$ cat src/rtl/button_pkg.sv
// Shared types and constants for the push-button reader.
package button_pkg;

    // Per-channel debounce FSM states.
    typedef enum logic [1:0] {
        RELEASED     = 2'd0,
        PRESS_PEND   = 2'd1,
        PRESSED      = 2'd2,
        RELEASE_PEND = 2'd3
    } btn_state_t;

    // Depth of the input synchronizer chain.
    localparam int SYNC_STAGES = 2;

endpackage

$ cat src/rtl/button_channel.sv
// One button channel: 2-FF synchronizer, debounce FSM, press/release/long events.
module button_channel
    import button_pkg::*;
#(
    parameter int DEBOUNCE_CYCLES = 135,
    parameter int LONG_CYCLES     = 1000,
    parameter int ACTIVE_LOW      = 1
) (
    input  logic clk,
    input  logic rst,
    input  logic btn_i,
    output logic btn_level_o,
    output logic btn_press_o,
    output logic btn_release_o,
    output logic btn_long_o
);

    localparam int CNT_W  = $clog2(DEBOUNCE_CYCLES + 1);
    localparam int HOLD_W = $clog2(LONG_CYCLES + 1);

    // The edge that moves the FSM into a pending state has already seen one
    // stable sample, so the pending count stops one short of DEBOUNCE_CYCLES.
    // With DEBOUNCE_CYCLES == 1 that single sample is enough and the pending
    // states are skipped entirely.
    localparam bit                INSTANT  = (DEBOUNCE_CYCLES == 1);
    localparam logic [CNT_W-1:0]  CNT_LAST = (DEBOUNCE_CYCLES >= 2) ? CNT_W'(DEBOUNCE_CYCLES - 2) : CNT_W'(0);
    localparam logic [CNT_W-1:0]  CNT_ONE  = CNT_W'(1);
    localparam logic [HOLD_W-1:0] HOLD_LAST = HOLD_W'(LONG_CYCLES - 1);
    localparam logic [HOLD_W-1:0] HOLD_ONE  = HOLD_W'(1);
    localparam logic              IDLE_PIN = (ACTIVE_LOW != 0) ? 1'b1 : 1'b0;

    logic [SYNC_STAGES-1:0] sync_q;
    logic                   act_s;
    btn_state_t             state_q;
    logic [CNT_W-1:0]       cnt_q;
    logic [HOLD_W-1:0]      hold_q;
    logic                   long_done_q;
    logic                   level_q;
    logic                   press_q;
    logic                   release_q;
    logic                   long_q;

    // Synchronize the raw pin into the clk domain, idling at the released level.
    always_ff @(posedge clk or posedge rst) begin
        if (rst) begin
            sync_q <= {SYNC_STAGES{IDLE_PIN}};
        end else begin
            sync_q <= {sync_q[SYNC_STAGES-2:0], btn_i};
        end
    end

    // Normalize the synchronized pin so that 1 always means pressed.
    assign act_s = sync_q[SYNC_STAGES-1] ^ IDLE_PIN;

    // Debounce FSM with registered level and single-cycle event pulses.
    always_ff @(posedge clk or posedge rst) begin
        if (rst) begin
            state_q     <= RELEASED;
            cnt_q       <= '0;
            hold_q      <= '0;
            long_done_q <= 1'b0;
            level_q     <= 1'b0;
            press_q     <= 1'b0;
            release_q   <= 1'b0;
            long_q      <= 1'b0;
        end else begin
            press_q   <= 1'b0;
            release_q <= 1'b0;
            long_q    <= 1'b0;
            case (state_q)
                RELEASED: begin
                    if (act_s) begin
                        cnt_q <= '0;
                        if (INSTANT) begin
                            state_q     <= PRESSED;
                            press_q     <= 1'b1;
                            level_q     <= 1'b1;
                            hold_q      <= '0;
                            long_done_q <= 1'b0;
                        end else begin
                            state_q <= PRESS_PEND;
                        end
                    end
                end
                PRESS_PEND: begin
                    if (!act_s) begin
                        state_q <= RELEASED;
                        cnt_q   <= '0;
                    end else if (cnt_q == CNT_LAST) begin
                        state_q     <= PRESSED;
                        cnt_q       <= '0;
                        press_q     <= 1'b1;
                        level_q     <= 1'b1;
                        hold_q      <= '0;
                        long_done_q <= 1'b0;
                    end else begin
                        cnt_q <= cnt_q + CNT_ONE;
                    end
                end
                PRESSED: begin
                    if (!act_s) begin
                        cnt_q <= '0;
                        if (INSTANT) begin
                            state_q   <= RELEASED;
                            release_q <= 1'b1;
                            level_q   <= 1'b0;
                        end else begin
                            state_q <= RELEASE_PEND;
                        end
                    end else if (!long_done_q) begin
                        if (hold_q == HOLD_LAST) begin
                            long_q      <= 1'b1;
                            long_done_q <= 1'b1;
                        end else begin
                            hold_q <= hold_q + HOLD_ONE;
                        end
                    end
                end
                RELEASE_PEND: begin
                    if (act_s) begin
                        // Release bounce: resume the press, hold count frozen meanwhile.
                        state_q <= PRESSED;
                        cnt_q   <= '0;
                    end else if (cnt_q == CNT_LAST) begin
                        state_q   <= RELEASED;
                        cnt_q     <= '0;
                        release_q <= 1'b1;
                        level_q   <= 1'b0;
                    end else begin
                        cnt_q <= cnt_q + CNT_ONE;
                    end
                end
                default: begin
                    state_q     <= RELEASED;
                    cnt_q       <= '0;
                    hold_q      <= '0;
                    long_done_q <= 1'b0;
                    level_q     <= 1'b0;
                end
            endcase
        end
    end

    assign btn_level_o   = level_q;
    assign btn_press_o   = press_q;
    assign btn_release_o = release_q;
    assign btn_long_o    = long_q;

endmodule

$ cat src/rtl/button_reader.sv
// Debounced push-button reader: NUM_BTN independent button channels.
module button_reader
    import button_pkg::*;
#(
    parameter int NUM_BTN         = 2,
    parameter int DEBOUNCE_CYCLES = 135,
    parameter int LONG_CYCLES     = 1000,
    parameter int ACTIVE_LOW      = 1
) (
    input  logic               clk,
    input  logic               rst,
    input  logic [NUM_BTN-1:0] btn_in,
    output logic [NUM_BTN-1:0] btn_level,
    output logic [NUM_BTN-1:0] btn_press,
    output logic [NUM_BTN-1:0] btn_release,
    output logic [NUM_BTN-1:0] btn_long
);

    for (genvar g = 0; g < NUM_BTN; g++) begin : g_chan
        button_channel #(
            .DEBOUNCE_CYCLES (DEBOUNCE_CYCLES),
            .LONG_CYCLES     (LONG_CYCLES),
            .ACTIVE_LOW      (ACTIVE_LOW)
        ) u_chan (
            .clk           (clk),
            .rst           (rst),
            .btn_i         (btn_in[g]),
            .btn_level_o   (btn_level[g]),
            .btn_press_o   (btn_press[g]),
            .btn_release_o (btn_release[g]),
            .btn_long_o    (btn_long[g])
        );
    end

endmodule
$ cat config.mk
export PLATFORM = ihp-sg13g2
export DESIGN_NAME = button_reader
export DESIGN_NICKNAME = d
export VERILOG_FILES = /design/src/rtl/button_pkg.sv /design/src/rtl/button_channel.sv /design/src/rtl/button_reader.sv
export SDC_FILE = /design/constraint.sdc
export NUM_CORES = 1
export LEC_CHECK = 0
export ABC_CLOCK_PERIOD_IN_PS = 2400
export BUFFER_PORTS_ARGS = -buffer_cell sg13g2_buf_2
export CAP_MARGIN = 0
export CORE_MARGIN = 25
export CORE_UTILIZATION = 25
export DETAILED_ROUTE_END_ITERATION = 7
export GPL_TIMING_DRIVEN = 0
export PLACE_DENSITY = 0.43
export SYNTH_ARGS = -nofsm -noshare
export SYNTH_HDL_FRONTEND = slang
export SYNTH_SLANG_ARGS = --single-unit
$ cat constraint.sdc
create_clock -name clk -period 2.4 [get_ports clk]
set_input_delay 0.24 -clock clk [delete_from_list [all_inputs] [get_ports clk]]
set_output_delay 0.24 -clock clk [all_outputs]
set_load 0.1 [all_outputs]
$ cat ihp-sg13g2_excerpts/config.mk
# Some lines of ihp-sg13g2/config.mk
# A value set with ?= is a default, which the design's own settings replace.
export DONT_USE_CELLS += \
sg13g2_lgcp_1 \
sg13g2_sighold \
sg13g2_slgcp_1 \
sg13g2_dfrbp_2
export MIN_ROUTING_LAYER    ?= Metal2
export MAX_ROUTING_LAYER    ?= Metal5
$ cat ihp-sg13g2_excerpts/tech.lef
# Some lines of ihp-sg13g2/lef/sg13g2_tech.lef
LAYER Metal2
  TYPE ROUTING ;
  DIRECTION VERTICAL ;
  PITCH 0.48 ;
  WIDTH 0.20 ;
END Metal2
LAYER Metal3
  TYPE ROUTING ;
  DIRECTION HORIZONTAL ;
  PITCH 0.42 ;
  WIDTH 0.20 ;
END Metal3
LAYER Metal4
  TYPE ROUTING ;
  DIRECTION VERTICAL ;
  PITCH 0.48 ;
  WIDTH 0.20 ;
END Metal4
LAYER Metal5
  TYPE ROUTING ;
  DIRECTION HORIZONTAL ;
  PITCH 0.42 ;
  WIDTH 0.20 ;
END Metal5
# Some lines of ihp-sg13g2/lef/sg13g2_stdcell.lef
SITE CoreSite
  CLASS CORE ;
  SIZE 0.48 BY 3.78 ;
END CoreSite
$ cat ihp-sg13g2_excerpts/setRC.tcl
# Some lines of ihp-sg13g2/setRC.tcl
# Resistance in kohm and capacitance in pF, per um of wire. Final timing uses extracted values instead.
set_layer_rc -layer Metal2 -resistance 2.53519E-03 -capacitance 1.69121E-04
set_layer_rc -layer Metal3 -resistance 1.54329E-03 -capacitance 1.82832E-04
set_layer_rc -layer Metal4 -resistance 6.31424E-04 -capacitance 1.66454E-04
set_layer_rc -layer Metal5 -resistance 6.84051E-04 -capacitance 8.57431E-05
set_wire_rc -signal -resistance 2.07259E-03 -capacitance 1.73072E-04
set_wire_rc -clock -resistance 2.48603E-03 -capacitance 1.44812E-04
$ cat ihp-sg13g2_excerpts/cells.lib
/* Parts of the Liberty data used for synthesis and timing (excerpt, values as in the source). It
   holds, for a selection of cell families, the type with the most instances after synthesis (run
   1). It also covers part of the worst setup path after layout (run 1). Some of that path's arcs
   have their delay table, with only the index points near the path's slews and loads. Everything
   else is left out. */
/* ihp-sg13g2/lib/sg13g2_stdcell_typ_1p20V_25C.lib */
library (sg13g2_stdcell_typ_1p20V_25C) {
  delay_model : table_lookup;
  capacitive_load_unit (1,pf);
  leakage_power_unit : "1pW";
  time_unit : "1ns";
  voltage_unit : "1V";
  input_threshold_pct_fall : 50;
  input_threshold_pct_rise : 50;
  nom_temperature : 25;
  nom_voltage : 1.2;
  output_threshold_pct_fall : 50;
  output_threshold_pct_rise : 50;
  slew_lower_threshold_pct_fall : 20;
  slew_lower_threshold_pct_rise : 20;
  slew_upper_threshold_pct_fall : 80;
  slew_upper_threshold_pct_rise : 80;
  operating_conditions (sg13g2_stdcell_typ_1p20V_25C) {
    process : 1;
    temperature : 25;
    voltage : 1.2;
  }
  lu_table_template (TIMING_DELAY_7x7ds1) {
    variable_1 : input_net_transition;
    variable_2 : total_output_net_capacitance;
  }
  cell (sg13g2_buf_1) {
    area : 7.2576;
    pin (X) {
      direction : "output";
      function : "A";
      timing () {
        related_pin : "A";
        timing_sense : positive_unate;
        timing_type : combinational;
        cell_rise (TIMING_DELAY_7x7ds1) {
          index_1 ("0.0186, 0.0966");
          index_2 ("0.0234, 0.039, 0.0648");
          values ( \
            "0.115315, 0.158891, 0.230819", \
            "0.149228, 0.192875, 0.26469" \
          );
        }
      }
    }
    pin (A) {
      direction : "input";
      capacitance : 0.00226339;
    }
  }
  cell (sg13g2_dfrbpq_1) {
    area : 48.9888;
    cell_leakage_power : 510.516;
    pin (Q) {
      direction : "output";
      function : "IQ";
      timing () {
        related_pin : "CLK";
        timing_sense : non_unate;
        timing_type : rising_edge;
        cell_rise (TIMING_DELAY_7x7ds1) {
          index_1 ("0.0186, 0.0966, 0.174");
          index_2 ("0.001, 0.0234");
          values ( \
            "0.156312, 0.221556", \
            "0.193883, 0.259702", \
            "0.219552, 0.28525" \
          );
        }
      }
    }
    pin (CLK) {
      direction : "input";
      capacitance : 0.00276968;
    }
    pin (D) {
      direction : "input";
      capacitance : 0.00141962;
    }
    pin (RESET_B) {
      direction : "input";
      capacitance : 0.00508666;
    }
    ff (IQ,IQN) {
      clear : "RESET_B'";
      clocked_on : "CLK";
      next_state : "D";
    }
  }
  cell (sg13g2_nand2_1) {
    area : 7.2576;
    cell_leakage_power : 81.2456;
    pin (Y) {
      direction : "output";
      function : "!(A*B)";
    }
    pin (A) {
      direction : "input";
      capacitance : 0.00288593;
    }
    pin (B) {
      direction : "input";
      capacitance : 0.00297812;
    }
  }
  cell (sg13g2_nand2b_1) {
    area : 9.072;
    pin (Y) {
      direction : "output";
      function : "!(!A_N*B)";
      timing () {
        related_pin : "A_N";
        timing_sense : positive_unate;
        timing_type : combinational;
        cell_rise (TIMING_DELAY_7x7ds1) {
          index_1 ("0.0966, 0.174, 0.3294");
          index_2 ("0.001, 0.0234");
          values ( \
            "0.0854411, 0.151485", \
            "0.106475, 0.173123", \
            "0.136113, 0.205001" \
          );
        }
      }
    }
    pin (A_N) {
      direction : "input";
      capacitance : 0.00224218;
    }
    pin (B) {
      direction : "input";
      capacitance : 0.00302537;
    }
  }
  cell (sg13g2_nor2_1) {
    area : 7.2576;
    cell_leakage_power : 82.9235;
    pin (Y) {
      direction : "output";
      function : "!(A+B)";
    }
    pin (A) {
      direction : "input";
      capacitance : 0.00304068;
    }
    pin (B) {
      direction : "input";
      capacitance : 0.00291906;
    }
  }
  cell (sg13g2_nor3_1) {
    area : 9.072;
    pin (Y) {
      direction : "output";
      function : "!(A+B+C)";
      timing () {
        related_pin : "C";
        timing_sense : negative_unate;
        timing_type : combinational;
        cell_fall (TIMING_DELAY_7x7ds1) {
          index_1 ("0.0966, 0.174, 0.3294");
          index_2 ("0.001, 0.0234, 0.039");
          values ( \
            "0.0474234, 0.119443, 0.155677", \
            "0.0598103, 0.153787, 0.196343", \
            "0.0751983, 0.2049, 0.259877" \
          );
        }
      }
    }
    pin (A) {
      direction : "input";
      capacitance : 0.00301098;
    }
    pin (B) {
      direction : "input";
      capacitance : 0.00302226;
    }
    pin (C) {
      direction : "input";
      capacitance : 0.00289876;
    }
  }
  cell (sg13g2_o21ai_1) {
    area : 9.072;
    cell_leakage_power : 126.64;
    pin (Y) {
      direction : "output";
      function : "!((A1+A2)*B1)";
    }
    pin (A1) {
      direction : "input";
      capacitance : 0.00337155;
    }
    pin (A2) {
      direction : "input";
      capacitance : 0.0033406;
    }
    pin (B1) {
      direction : "input";
      capacitance : 0.00320963;
    }
  }
}
[Use of the excerpt's cells after synthesis (run 1)]
Instances and area
  dfrbpq_1: count 54, area 2645.4 µm²
  o21ai_1: count 41, area 372.0 µm²
  nor2_1: count 26, area 188.7 µm²
  nand2_1: count 23, area 166.9 µm²
  buf_1: count 11, area 79.8 µm²
  nand2b_1: count 9, area 81.6 µm²
  nor3_1: count 7, area 63.5 µm²
  other types (23): count 139, area 1415.1 µm²
  all cells: count 310, area 5013.0 µm²

[Slew, load and delay along the final worst setup path (run 1)]
Extracted parasitics: loads include the wires, and delays are computed at the effective capacitance, not at the whole load.
Start of the path
  path type: register to register
  launch clock arrival: 0.1728 ns
Arcs
  dfrbpq_1: arc CLK->Q, edge in and out rise->rise, wire delay to the input 0.0000 ns, input slew 0.0303 ns, fanout 1, load capacitance 0.0053 pF, cell delay 0.1745 ns
  buf_2: arc A->X, edge in and out rise->rise, wire delay to the input 0.0001 ns, input slew 0.0325 ns, fanout 3, load capacitance 0.0115 pF, cell delay 0.0788 ns
  buf_1: arc A->X, edge in and out rise->rise, wire delay to the input 0.0001 ns, input slew 0.0346 ns, fanout 8, load capacitance 0.0365 pF, cell delay 0.1586 ns
  nand2b_1: arc A_N->Y, edge in and out rise->rise, wire delay to the input 0.0004 ns, input slew 0.1540 ns, fanout 1, load capacitance 0.0037 pF, cell delay 0.1090 ns
  buf_2: arc A->X, edge in and out rise->rise, wire delay to the input 0.0000 ns, input slew 0.0465 ns, fanout 3, load capacitance 0.0115 pF, cell delay 0.0856 ns
  buf_1: arc A->X, edge in and out rise->rise, wire delay to the input 0.0000 ns, input slew 0.0351 ns, fanout 8, load capacitance 0.0414 pF, cell delay 0.1722 ns
  nor3_1: arc C->Y, edge in and out rise->fall, wire delay to the input 0.0002 ns, input slew 0.1739 ns, fanout 1, load capacitance 0.0037 pF, cell delay 0.0711 ns
  a22oi_1: arc A2->Y, edge in and out fall->rise, wire delay to the input 0.0000 ns, input slew 0.0484 ns, fanout 2, load capacitance 0.0077 pF, cell delay 0.1124 ns
  buf_2: arc A->X, edge in and out rise->rise, wire delay to the input 0.0000 ns, input slew 0.1036 ns, fanout 3, load capacitance 0.0124 pF, cell delay 0.1134 ns
  buf_1: arc A->X, edge in and out rise->rise, wire delay to the input 0.0001 ns, input slew 0.0388 ns, fanout 8, load capacitance 0.0431 pF, cell delay 0.1781 ns
  o21ai_1: arc A1->Y, edge in and out rise->fall, wire delay to the input 0.0014 ns, input slew 0.1806 ns, fanout 1, load capacitance 0.0041 pF, cell delay 0.1068 ns
  o21ai_1: arc B1->Y, edge in and out fall->rise, wire delay to the input 0.0000 ns, input slew 0.0609 ns, fanout 1, load capacitance 0.0032 pF, cell delay 0.0477 ns
End of the path
  arrival time: 1.5836 ns
  required time: 2.4457 ns
  path slack: 0.8621 ns

==> impl_metrics.env, run 1 <==
export IMPL_cts_setup_buffers=0
export IMPL_rows=37
export IMPL_synthFlopType="dfrbpq_1"
export IMPL_relSlewSlack=0.857
export IMPL_ctsHoldBuffers=0
export IMPL_status="finished clean"
export IMPL_cts_resized=0
export IMPL_gr_total_overflow=0
export IMPL_top_layer_used="Metal4"
export IMPL_cts_tree="done"
export IMPL_clockBufferDepth=2
export IMPL_seq_area_frac_synth=0.528
export IMPL_hold_class="in2reg"
export IMPL_yosys_warnings=1
export IMPL_cp_startpoint="g_chan[1].u_chan.state_q[0]"
export IMPL_dr_pass1_iters=4
export IMPL_initial_core_util=0.254
export IMPL_clkTransAtPathRegs_ns=0.03
export IMPL_rsz0062_at_grt="false"
export IMPL_pwr_share_clk=0.280
export IMPL_core_area_um2=19700
export IMPL_pwr_share_seq=0.693
export IMPL_fin_crit_sh=0.641
export IMPL_start_kind="register"
export IMPL_route_layer_metal2_wl_mm=4.50
export IMPL_finalInstanceArea_um2=5480
export IMPL_drv_fanout=0
export IMPL_die_area_um2=36700
export IMPL_cp_arrival_ns=1.58
export IMPL_combPwrFrac=0.028
export IMPL_dp_hpwl_mm=5.95
export IMPL_n_antenna_cell=0
export IMPL_drt_total_wl_mm=8.07
export IMPL_layout_drive_gt1_share=0.0881
export IMPL_synth_nets=314
export IMPL_grt_max_degree=9
export IMPL_reg2reg_from="g_chan[1].u_chan.state_q[0]"
export IMPL_path_class="reg2reg"
export IMPL_clock_latency_ns=0.18
export IMPL_final_common_cell="dfrbpq_1"
export IMPL_p_int_w=0.00152
export IMPL_maxSlewViolCount=0
export IMPL_synth_seq_cells=54
export IMPL_netSwitchingPower_w=0.000256
export IMPL_antenna_found_initial=0
export IMPL_cts_buffers=9
export IMPL_grt_pass1_vias=2305
export IMPL_drt_initial_drc_count=108
export IMPL_irDropWorstVdd_mv=3.98
export IMPL_avgViaCountPerCell=6.36
export IMPL_grt_usage=0.0319
export IMPL_worst_slew_pin_slew_ns=0.358
export IMPL_tap_cell_count=0
export IMPL_drc=0
export IMPL_metal4_length_um=52
export IMPL_drv_cap=0
export IMPL_ys_types=30
export IMPL_powerDensity_nw_per_um2=324
export IMPL_avgSynthCellArea_um2=16.2
export IMPL_final_cell_mix="54 x dfrbpq_1, 41 x o21ai_1, 31 x buf_1, 26 x nor2_1, 24 x inv_1"
export IMPL_hold_slack_ns=0.170
export IMPL_path_max_fanout=8
export IMPL_fin_crit_ns=1.54
export IMPL_globalplace_congestion=0.474
export IMPL_htree_num_levels=3
export IMPL_die_y_um=192
export IMPL_metal3WireLength_mm=3.52
export IMPL_io_pins=12
export IMPL_grt_pass1_wl_mm=13.5
export IMPL_portBuffers=11
export IMPL_min_delay_start="btn_in[0]"
export IMPL_nFillCells=1350
export IMPL_root_buffer="buf_8"
export IMPL_fmax_mhz=650
export IMPL_skew_ns=0.00352
export IMPL_syn_area_um2=5010
export IMPL_switching_share=0.144
export IMPL_hold_viol_final=0
export IMPL_power_w=0.00178
export IMPL_fp_dieW_um=192
export IMPL_cts_sinks=54
export IMPL_nNetsFinal=356
export IMPL_critPathCaptureType="register"
export IMPL_syn_inst=310
export IMPL_routedWlPerCell_um=22.9
export IMPL_cp_required_ns=2.45
export IMPL_areaGrowthSynthToFinish_pct=9.34
export IMPL_dpl_cell_area_um2=5260
export IMPL_ant_nets=0
export IMPL_via_count=2240
export IMPL_leakage_nw=908
export IMPL_fin_tns_setup_ns=0
export IMPL_finalSetupViolations=0
[kinds of logic (layout without fill, tap and decap cells)]
group	after synthesis	in the layout	share of synthesized area
flip-flops	54	54	0.528
AND/OR/NAND/NOR	136	136	0.253
XOR/XNOR	4	4	0.0116
AO/OA/AOI/OAI	76	76	0.150
buffers and inverters	37	79	0.0471
multiplexers	3	3	0.0109
[cells in the mapped netlist (2+ instances only)]
cell | n | area (µm²)
or2_1 | 6 | 54.4
xor2_1 | 4 | 58.1
a21oi_1 | 17 | 154
buf_2 | 4 | 36.3
nand2_1 | 23 | 167
nand3_1 | 12 | 109
nor2_2 | 2 | 21.8
nor4_1 | 6 | 65.3
nor2b_1 | 4 | 36.3
and3_1 | 3 | 38.1
nand4_1 | 9 | 98.0
buf_1 | 11 | 79.8
a221oi_1 | 2 | 29.0
nor2_1 | 26 | 189
nor3_1 | 7 | 63.5
nand3b_1 | 2 | 25.4
o21ai_1 | 41 | 372
mux2_1 | 3 | 54.4
nand2b_1 | 9 | 81.6
nand2_2 | 2 | 21.8
and2_1 | 12 | 109
a22oi_1 | 4 | 43.4
and4_1 | 8 | 116
inv_1 | 22 | 120
or3_1 | 2 | 25.4
dfrbpq_1 | 54 | 2650
a21o_1 | 12 | 152
[cell type report]
class	count	area, µm²	share of cell area
sequential	54	2650	0.483
multi-input combinational	219	2130	0.389
timing repair buffer	31	245	0.0447
clock buffer	9	212	0.0387
inverter	22	120	0.0218
buffer	15	116	0.0212
clock inverter	2	10.9	0.00199
[flip-flops by register name, indices dropped and copies added, names as in the netlist, 4 cells and up]
register,flops
g_chan.u_chan.cnt_q,16
g_chan.u_chan.state_q,4
g_chan.u_chan.sync_q,4
g_chan.u_chan.hold_q,20
[power groups by stage]
stage          registers [W]  clock network [W]  logic [W]
2_1_floorplan        0.00124                  0  0.0000326
3_3_place_gp         0.00124                  0  0.0000438
3_5_place_dp         0.00124                  0  0.0000500
4_1_cts              0.00123           0.000517  0.0000505
5_1_grt              0.00123           0.000552  0.0000564
6_report             0.00123           0.000496  0.0000492
[per-stage QoR]
step / worst slack (ns) / utilization / std cells
3_3_place_gp: 0.512 / 0.259 / 321
3_5_place_dp: 0.881 / 0.266 / 341
5_1_grt: 0.707 / 0.278 / 352
2_1_floorplan: 1.01 / - / 310
4_1_cts: 0.874 / 0.278 / 352
6_report: 0.862 / 0.278 / 352
[critical path, cell delays in order (launching register included)]
cell and delay, ns:
dfrbpq_1 0.17, buf_2 0.08, buf_1 0.16, nand2b_1 0.11, buf_2 0.09, buf_1 0.17, nor3_1 0.07, a22oi_1 0.11
buf_2 0.11, buf_1 0.18, o21ai_1 0.11, o21ai_1 0.05
[worst paths after layout]
check,endpoint,slack [ns],cells after the start
setup / recovery,g_chan[1].u_chan.hold_q[1],0.86,11
hold / removal,g_chan[0].u_chan.sync_q[0],0.17,2
setup reg to reg,g_chan[1].u_chan.hold_q[1],0.86,11
hold reg to reg,g_chan[1].u_chan.sync_q[1],0.19,0
max in group asynchronous,g_chan[0].u_chan.btn_long_o,1.68,4
min in group asynchronous,g_chan[1].u_chan.hold_q[7],0.56,4
[per-layer routing]
metal / track usage / vias up
Metal4: 0 / 0
Metal3: 0.0493 / 14
Metal1: - / 1199
Metal2: 0.0820 / 1027
Metal5: 0 / -
Note: power is estimated with default switching activity, not from simulation.
==> run 2: changes to the inputs <==
- ABC_CLOCK_PERIOD_IN_PS: 2400 -> 1500
- clock period: 2.4 -> 1.5 ns (I/O delays scaled with it)
==> run 2 against run 1 <==
Compared with the run above:
- cell area is 0.79% higher
- sequential share of layout area down 0.38 points
- clock-buffer cell count did not move
- critical path type unchanged
- critical endpoint unchanged
- largest cell class unchanged
==> impl_metrics.env, run 2 (synthesis results as in run 1) <==
export IMPL_grt_pass1_wl_mm=13.5
export IMPL_rows=37
export IMPL_core_area_um2=19700
export IMPL_slowest_stage="dfrbpq_1"
export IMPL_fin_crit_sh=0.907
export IMPL_rsz0062_at_grt="false"
export IMPL_relSlewSlack=0.854
export IMPL_dp_hpwl_mm=5.95
export IMPL_leakage_nw=906
export IMPL_fp_dieW_um=192
export IMPL_cpPeakStageDelay_ns=0.17
export IMPL_crit_top_cell="buf_2"
export IMPL_antenna_found_initial=0
export IMPL_powerDensity_nw_per_um2=514
export IMPL_drv_cap=0
export IMPL_initial_core_util=0.254
export IMPL_root_buffer="buf_8"
export IMPL_via_count=2253
export IMPL_hold_class="in2reg"
export IMPL_cts_sinks=54
export IMPL_path_class="reg2reg"
export IMPL_layout_drive_gt1_share=0.104
export IMPL_dr_pass1_iters=4
export IMPL_cts_tree="done"
export IMPL_drt_total_wl_mm=8.10
export IMPL_cp_arrival_ns=1.41
export IMPL_gr_total_overflow=0
export IMPL_skew_ns=0.00342
export IMPL_ctsHoldBuffers=0
export IMPL_final_common_cell="dfrbpq_1"
export IMPL_clkTransAtPathRegs_ns=0.03
export IMPL_grt_usage=0.0319
export IMPL_portBuffers=11
export IMPL_areaGrowthSynthToFinish_pct=10.2
export IMPL_maxSlewViolCount=0
export IMPL_reg_top3="g_chan.u_chan.hold_q x20, g_chan.u_chan.cnt_q x16"
export IMPL_finalSetupViolations=0
export IMPL_nNetsFinal=359
export IMPL_r2r_slack_ns=0.14
export IMPL_worst_slew_pin_slew_ns=0.366
export IMPL_fin_crit_ns=1.36
export IMPL_path_max_fanout=8
export IMPL_critPathCaptureType="register"
export IMPL_largest_reg_flops=20
export IMPL_hold_viol_final=0
export IMPL_drc=0
export IMPL_avgViaCountPerCell=6.35
export IMPL_io_pins=12
export IMPL_htree_num_levels=3
export IMPL_grt_pass1_vias=2305
export IMPL_drv_fanout=0
export IMPL_final_cell_mix="54 x dfrbpq_1, 41 x o21ai_1, 29 x buf_1, 26 x nor2_1, 24 x inv_1"
export IMPL_finalInstanceArea_um2=5520
export IMPL_tap_cell_count=0
export IMPL_die_area_um2=36700
export IMPL_power_w=0.00284
export IMPL_n_antenna_cell=0
export IMPL_dpl_cell_area_um2=5260
export IMPL_clockBufferDepth=2
export IMPL_ant_nets=0
export IMPL_cp_required_ns=1.55
export IMPL_fmax_mhz=735
export IMPL_regMostFlops="g_chan.u_chan.hold_q"
export IMPL_cts_buffers=9
export IMPL_routedWlPerCell_um=22.8
export IMPL_clock_latency_ns=0.18
export IMPL_start_kind="register"
export IMPL_nFillCells=1347
export IMPL_globalplace_congestion=0.474
export IMPL_drt_initial_drc_count=93
export IMPL_grt_max_degree=9
export IMPL_irDropWorstVdd_mv=4.65
export IMPL_status="finished clean"
export IMPL_path_cells="buf_2, buf_2, nand2b_1, buf_2, buf_2, nor3_2, a22oi_1, buf_2, buf_2, o21ai_1, o21ai_1"
export IMPL_die_y_um=192
run 2: cell count changes in the layout (fill, tap and decap cells not counted), sizes merged:
cell	before	now
buf	55	58
run 2: path summary, 6_finish.rpt:
| path | start | endpoint | cells past startpoint |
|---|---|---|---|
| hold reg to reg | g_chan[1].u_chan.sync_q[0] | g_chan[1].u_chan.sync_q[1] | 0 |
| hold / removal | btn_in[0] | g_chan[0].u_chan.sync_q[0] | 2 |
| min in group asynchronous | rst | g_chan[1].u_chan.hold_q[7] | 4 |
| setup reg to reg | g_chan[1].u_chan.state_q[0] | g_chan[1].u_chan.hold_q[1] | 11 |
| max in group asynchronous | rst | g_chan[0].u_chan.btn_long_o | 4 |
| setup / recovery | g_chan[1].u_chan.state_q[0] | g_chan[1].u_chan.hold_q[1] | 11 |
run 2: power breakdown:
group          switching, W  total [W]  internal [W]
combinational     0.0000537  0.0000792     0.0000255
clock              0.000347   0.000793      0.000446
sequential       0.00000908    0.00197       0.00196
run 2: metrics by stage:
step	setup WS (ns)	utilization	setup TNS (ns)	hold WS, ns	cells
final	0.140	0.280	0	0.0800	355
after global placement	-0.298	0.259	-15.39	0.185	321
after global routing	0.00907	0.280	0	0.0639	355
after floorplan	0.196	-	0	0.184	310
after CTS	0.0271	0.278	0	0.0664	352
after detailed placement	-0.0189	0.266	-0.0568	0.185	341
run 2: layout make-up:
| class | instances | area [µm²] | area share |
|---|---|---|---|
| sequential | 54 | 2650 | 0.479 |
| multi-input combinational | 219 | 2140 | 0.387 |
| timing repair buffer | 34 | 281 | 0.0509 |
| clock buffer | 9 | 212 | 0.0384 |
| inverter | 22 | 120 | 0.0217 |
| buffer | 15 | 116 | 0.0210 |
| clock inverter | 2 | 10.9 | 0.00197 |
run 2: worst max-delay path, delay by kind of cell (launching register included):
family	cells	cell delay, ns
buffers and inverters	6	0.63
AO/OA/AOI/OAI	3	0.27
flip-flops	1	0.17
AND/OR/NAND/NOR	2	0.17
run 2: per-layer routing:
metal   vias to the layer above  wire, µm  global-route usage
Metal1                     1206         -                   -
Metal2                     1029      4500              0.0820
Metal3                       18      3540              0.0493
Metal4                        0        67                   0
Metal5                        -         0                   0
run 2: repair_timing:
action	CTS	global route
pin swaps	0	3
endpoints found under the hold margin	0	0
setup endpoints to repair	7	14
gates resized for setup	1	4
setup buffers	0	3
cloned	0	0
==> run 3: changes to the inputs <==
- REMOVE_ABC_BUFFERS: default -> 1
==> run 3 against run 2 <==
Compared with the run above:
- sequential share of layout area is 0.88 points higher
- sequential cell count stayed put
- sequential power hardly changed
- cell area is 1.8% lower
- critical path depth is 5 lower
- hold slack worse by 0.00056 ns
- wire length is 0.79% higher
- register-to-register slack hardly changed
- first-iteration DRC count is 14% lower
- largest cell class unchanged
==> impl_metrics.env, run 3 (synthesis results as in run 1) <==
export IMPL_final_cell_mix="54 x dfrbpq_1, 41 x o21ai_1, 26 x nor2_1, 25 x buf_1, 24 x inv_1"
export IMPL_cp_arrival_ns=1.43
export IMPL_io_pins=12
export IMPL_whs_path_depth=2
export IMPL_drt_initial_drc_count=80
export IMPL_drt_total_wl_mm=8.17
export IMPL_grt_max_degree=9
export IMPL_layout_drive_gt1_share=0.0843
export IMPL_hold_end="g_chan[1].u_chan.sync_q[0]"
export IMPL_portBuffers=11
export IMPL_fmax_mhz=731
export IMPL_drc=0
export IMPL_min_delay_start="btn_in[1]"
export IMPL_register_area_um2=2650
export IMPL_worst_slew_pin_slew_ns=0.322
export IMPL_grt_pass1_vias=2266
export IMPL_status="finished clean"
export IMPL_clkTransAtPathRegs_ns=0.03
export IMPL_areaGrowthSynthToFinish_pct=8.22
export IMPL_clock_latency_ns=0.18
export IMPL_htree_num_levels=3
export IMPL_tap_cell_count=0
export IMPL_reg2reg_from="g_chan[0].u_chan.hold_q[0]"
export IMPL_irDropWorstVdd_mv=4.41
export IMPL_hold_viol_final=0
export IMPL_cts_sinks=54
export IMPL_relSlewSlack=0.872
export IMPL_final_common_cell="dfrbpq_1"
export IMPL_die_y_um=192
export IMPL_ctsHoldBuffers=0
export IMPL_n_antenna_cell=0
export IMPL_core_area_um2=19700
export IMPL_via_count=2205
export IMPL_hold_class="in2reg"
export IMPL_finalSetupViolations=0
export IMPL_fin_crit_sh=0.913
export IMPL_ff2ff_path_depth=6
export IMPL_maxSlewViolCount=0
export IMPL_rsz0062_at_grt="false"
export IMPL_cts_tree="done"
export IMPL_start_kind="register"
export IMPL_hold_slack_ns=0.0794
export IMPL_nNetsFinal=348
export IMPL_gr_total_overflow=0
export IMPL_clockBufferDepth=2
export IMPL_root_buffer="buf_8"
export IMPL_r2r_slack_ns=0.13
export IMPL_rows=37
export IMPL_path_max_fanout=8
export IMPL_dr_pass1_iters=4
export IMPL_initial_core_util=0.254
export IMPL_leakage_nw=911
export IMPL_routedWlPerCell_um=23.7
export IMPL_drv_cap=0
export IMPL_regMostFlops="g_chan.u_chan.hold_q"
export IMPL_dp_hpwl_mm=5.90
export IMPL_power_w=0.00285
export IMPL_skew_ns=0.00447
export IMPL_ant_nets=0
export IMPL_critPathCaptureType="register"
export IMPL_grt_pass1_wl_mm=13.3
export IMPL_grt_usage=0.0315
export IMPL_largest_reg_flops=20
export IMPL_powerDensity_nw_per_um2=525
export IMPL_fp_dieW_um=192
export IMPL_nFillCells=1359
export IMPL_globalplace_congestion=0.471
export IMPL_cts_buffers=9
export IMPL_cp_required_ns=1.56
export IMPL_drv_fanout=0
export IMPL_die_area_um2=36700
export IMPL_path_class="reg2reg"
export IMPL_reg2reg_to="g_chan[0].u_chan.hold_q[0]"
export IMPL_antenna_found_initial=0
export IMPL_fin_crit_ns=1.37
export IMPL_reg_top3="g_chan.u_chan.hold_q x20, g_chan.u_chan.cnt_q x16"
export IMPL_avgViaCountPerCell=6.41
export IMPL_multi_input_area_um2=2130
-- run 3: area by class of cell --
cell class | count | area share
Inverter | 22 | 0.0221
Clock buffer | 9 | 0.0391
Timing Repair Buffer | 38 | 0.0562
Sequential cell | 54 | 0.488
Multi-Input combinational cell | 219 | 0.393
Clock inverter | 2 | 0.00201
-- run 3: metal layers --
metal / global-route usage / wire (µm)
Metal3: 0.0516 / 3460
Metal5: 0 / 0
Metal2: 0.0770 / 4630
Metal4: 0 / 79
-- run 3: power breakdown --
part | switching (W) | internal [W]
Clock | 0.000358 | 0.000446
Combinational | 0.0000528 | 0.0000249
Sequential | 0.00000942 | 0.00196
-- run 3: per-stage QoR --
step           setup TNS (ns)  worst slack, ns  area [µm²]   util  instances
6_report                    0            0.131        5430  0.275        344
5_1_grt                     0           0.0122        5430  0.275        344
4_1_cts                     0           0.0880        5370  0.272        338
3_5_place_dp                0            0.102        5150  0.261        327
3_3_place_gp           -16.33           -0.316        5000  0.253        306
2_1_floorplan               0            0.196        4900      -        295
-- run 3: how the worst max path moves through the flow --
stage                                     startpoint                            to
after detailed placement  g_chan[0].u_chan.sync_q[1]     g_chan[0].u_chan.cnt_q[2]
after global routing      g_chan[0].u_chan.sync_q[1]     g_chan[0].u_chan.cnt_q[2]
after floorplan                                  rst  g_chan[0].u_chan.btn_level_o
after CTS                 g_chan[0].u_chan.sync_q[1]     g_chan[0].u_chan.cnt_q[2]
after global placement                           rst   g_chan[0].u_chan.btn_long_o
final                     g_chan[0].u_chan.hold_q[0]    g_chan[0].u_chan.hold_q[0]
-- run 3: worst max-delay path, cell delays in order (launching register included) --
cell,delay (ns)
dfrbpq_1,0.22
and3_1,0.20
buf_1,0.18
and4_1,0.27
a21oi_1,0.16
and2_1,0.12
mux2_1,0.10
-- run 3: timing repair --
item	4_1_cts	5_1_grt
setup buffers	0	6
resized for setup	0	1
endpoints found under the setup margin	0	7
endpoints found under the hold margin	0	0
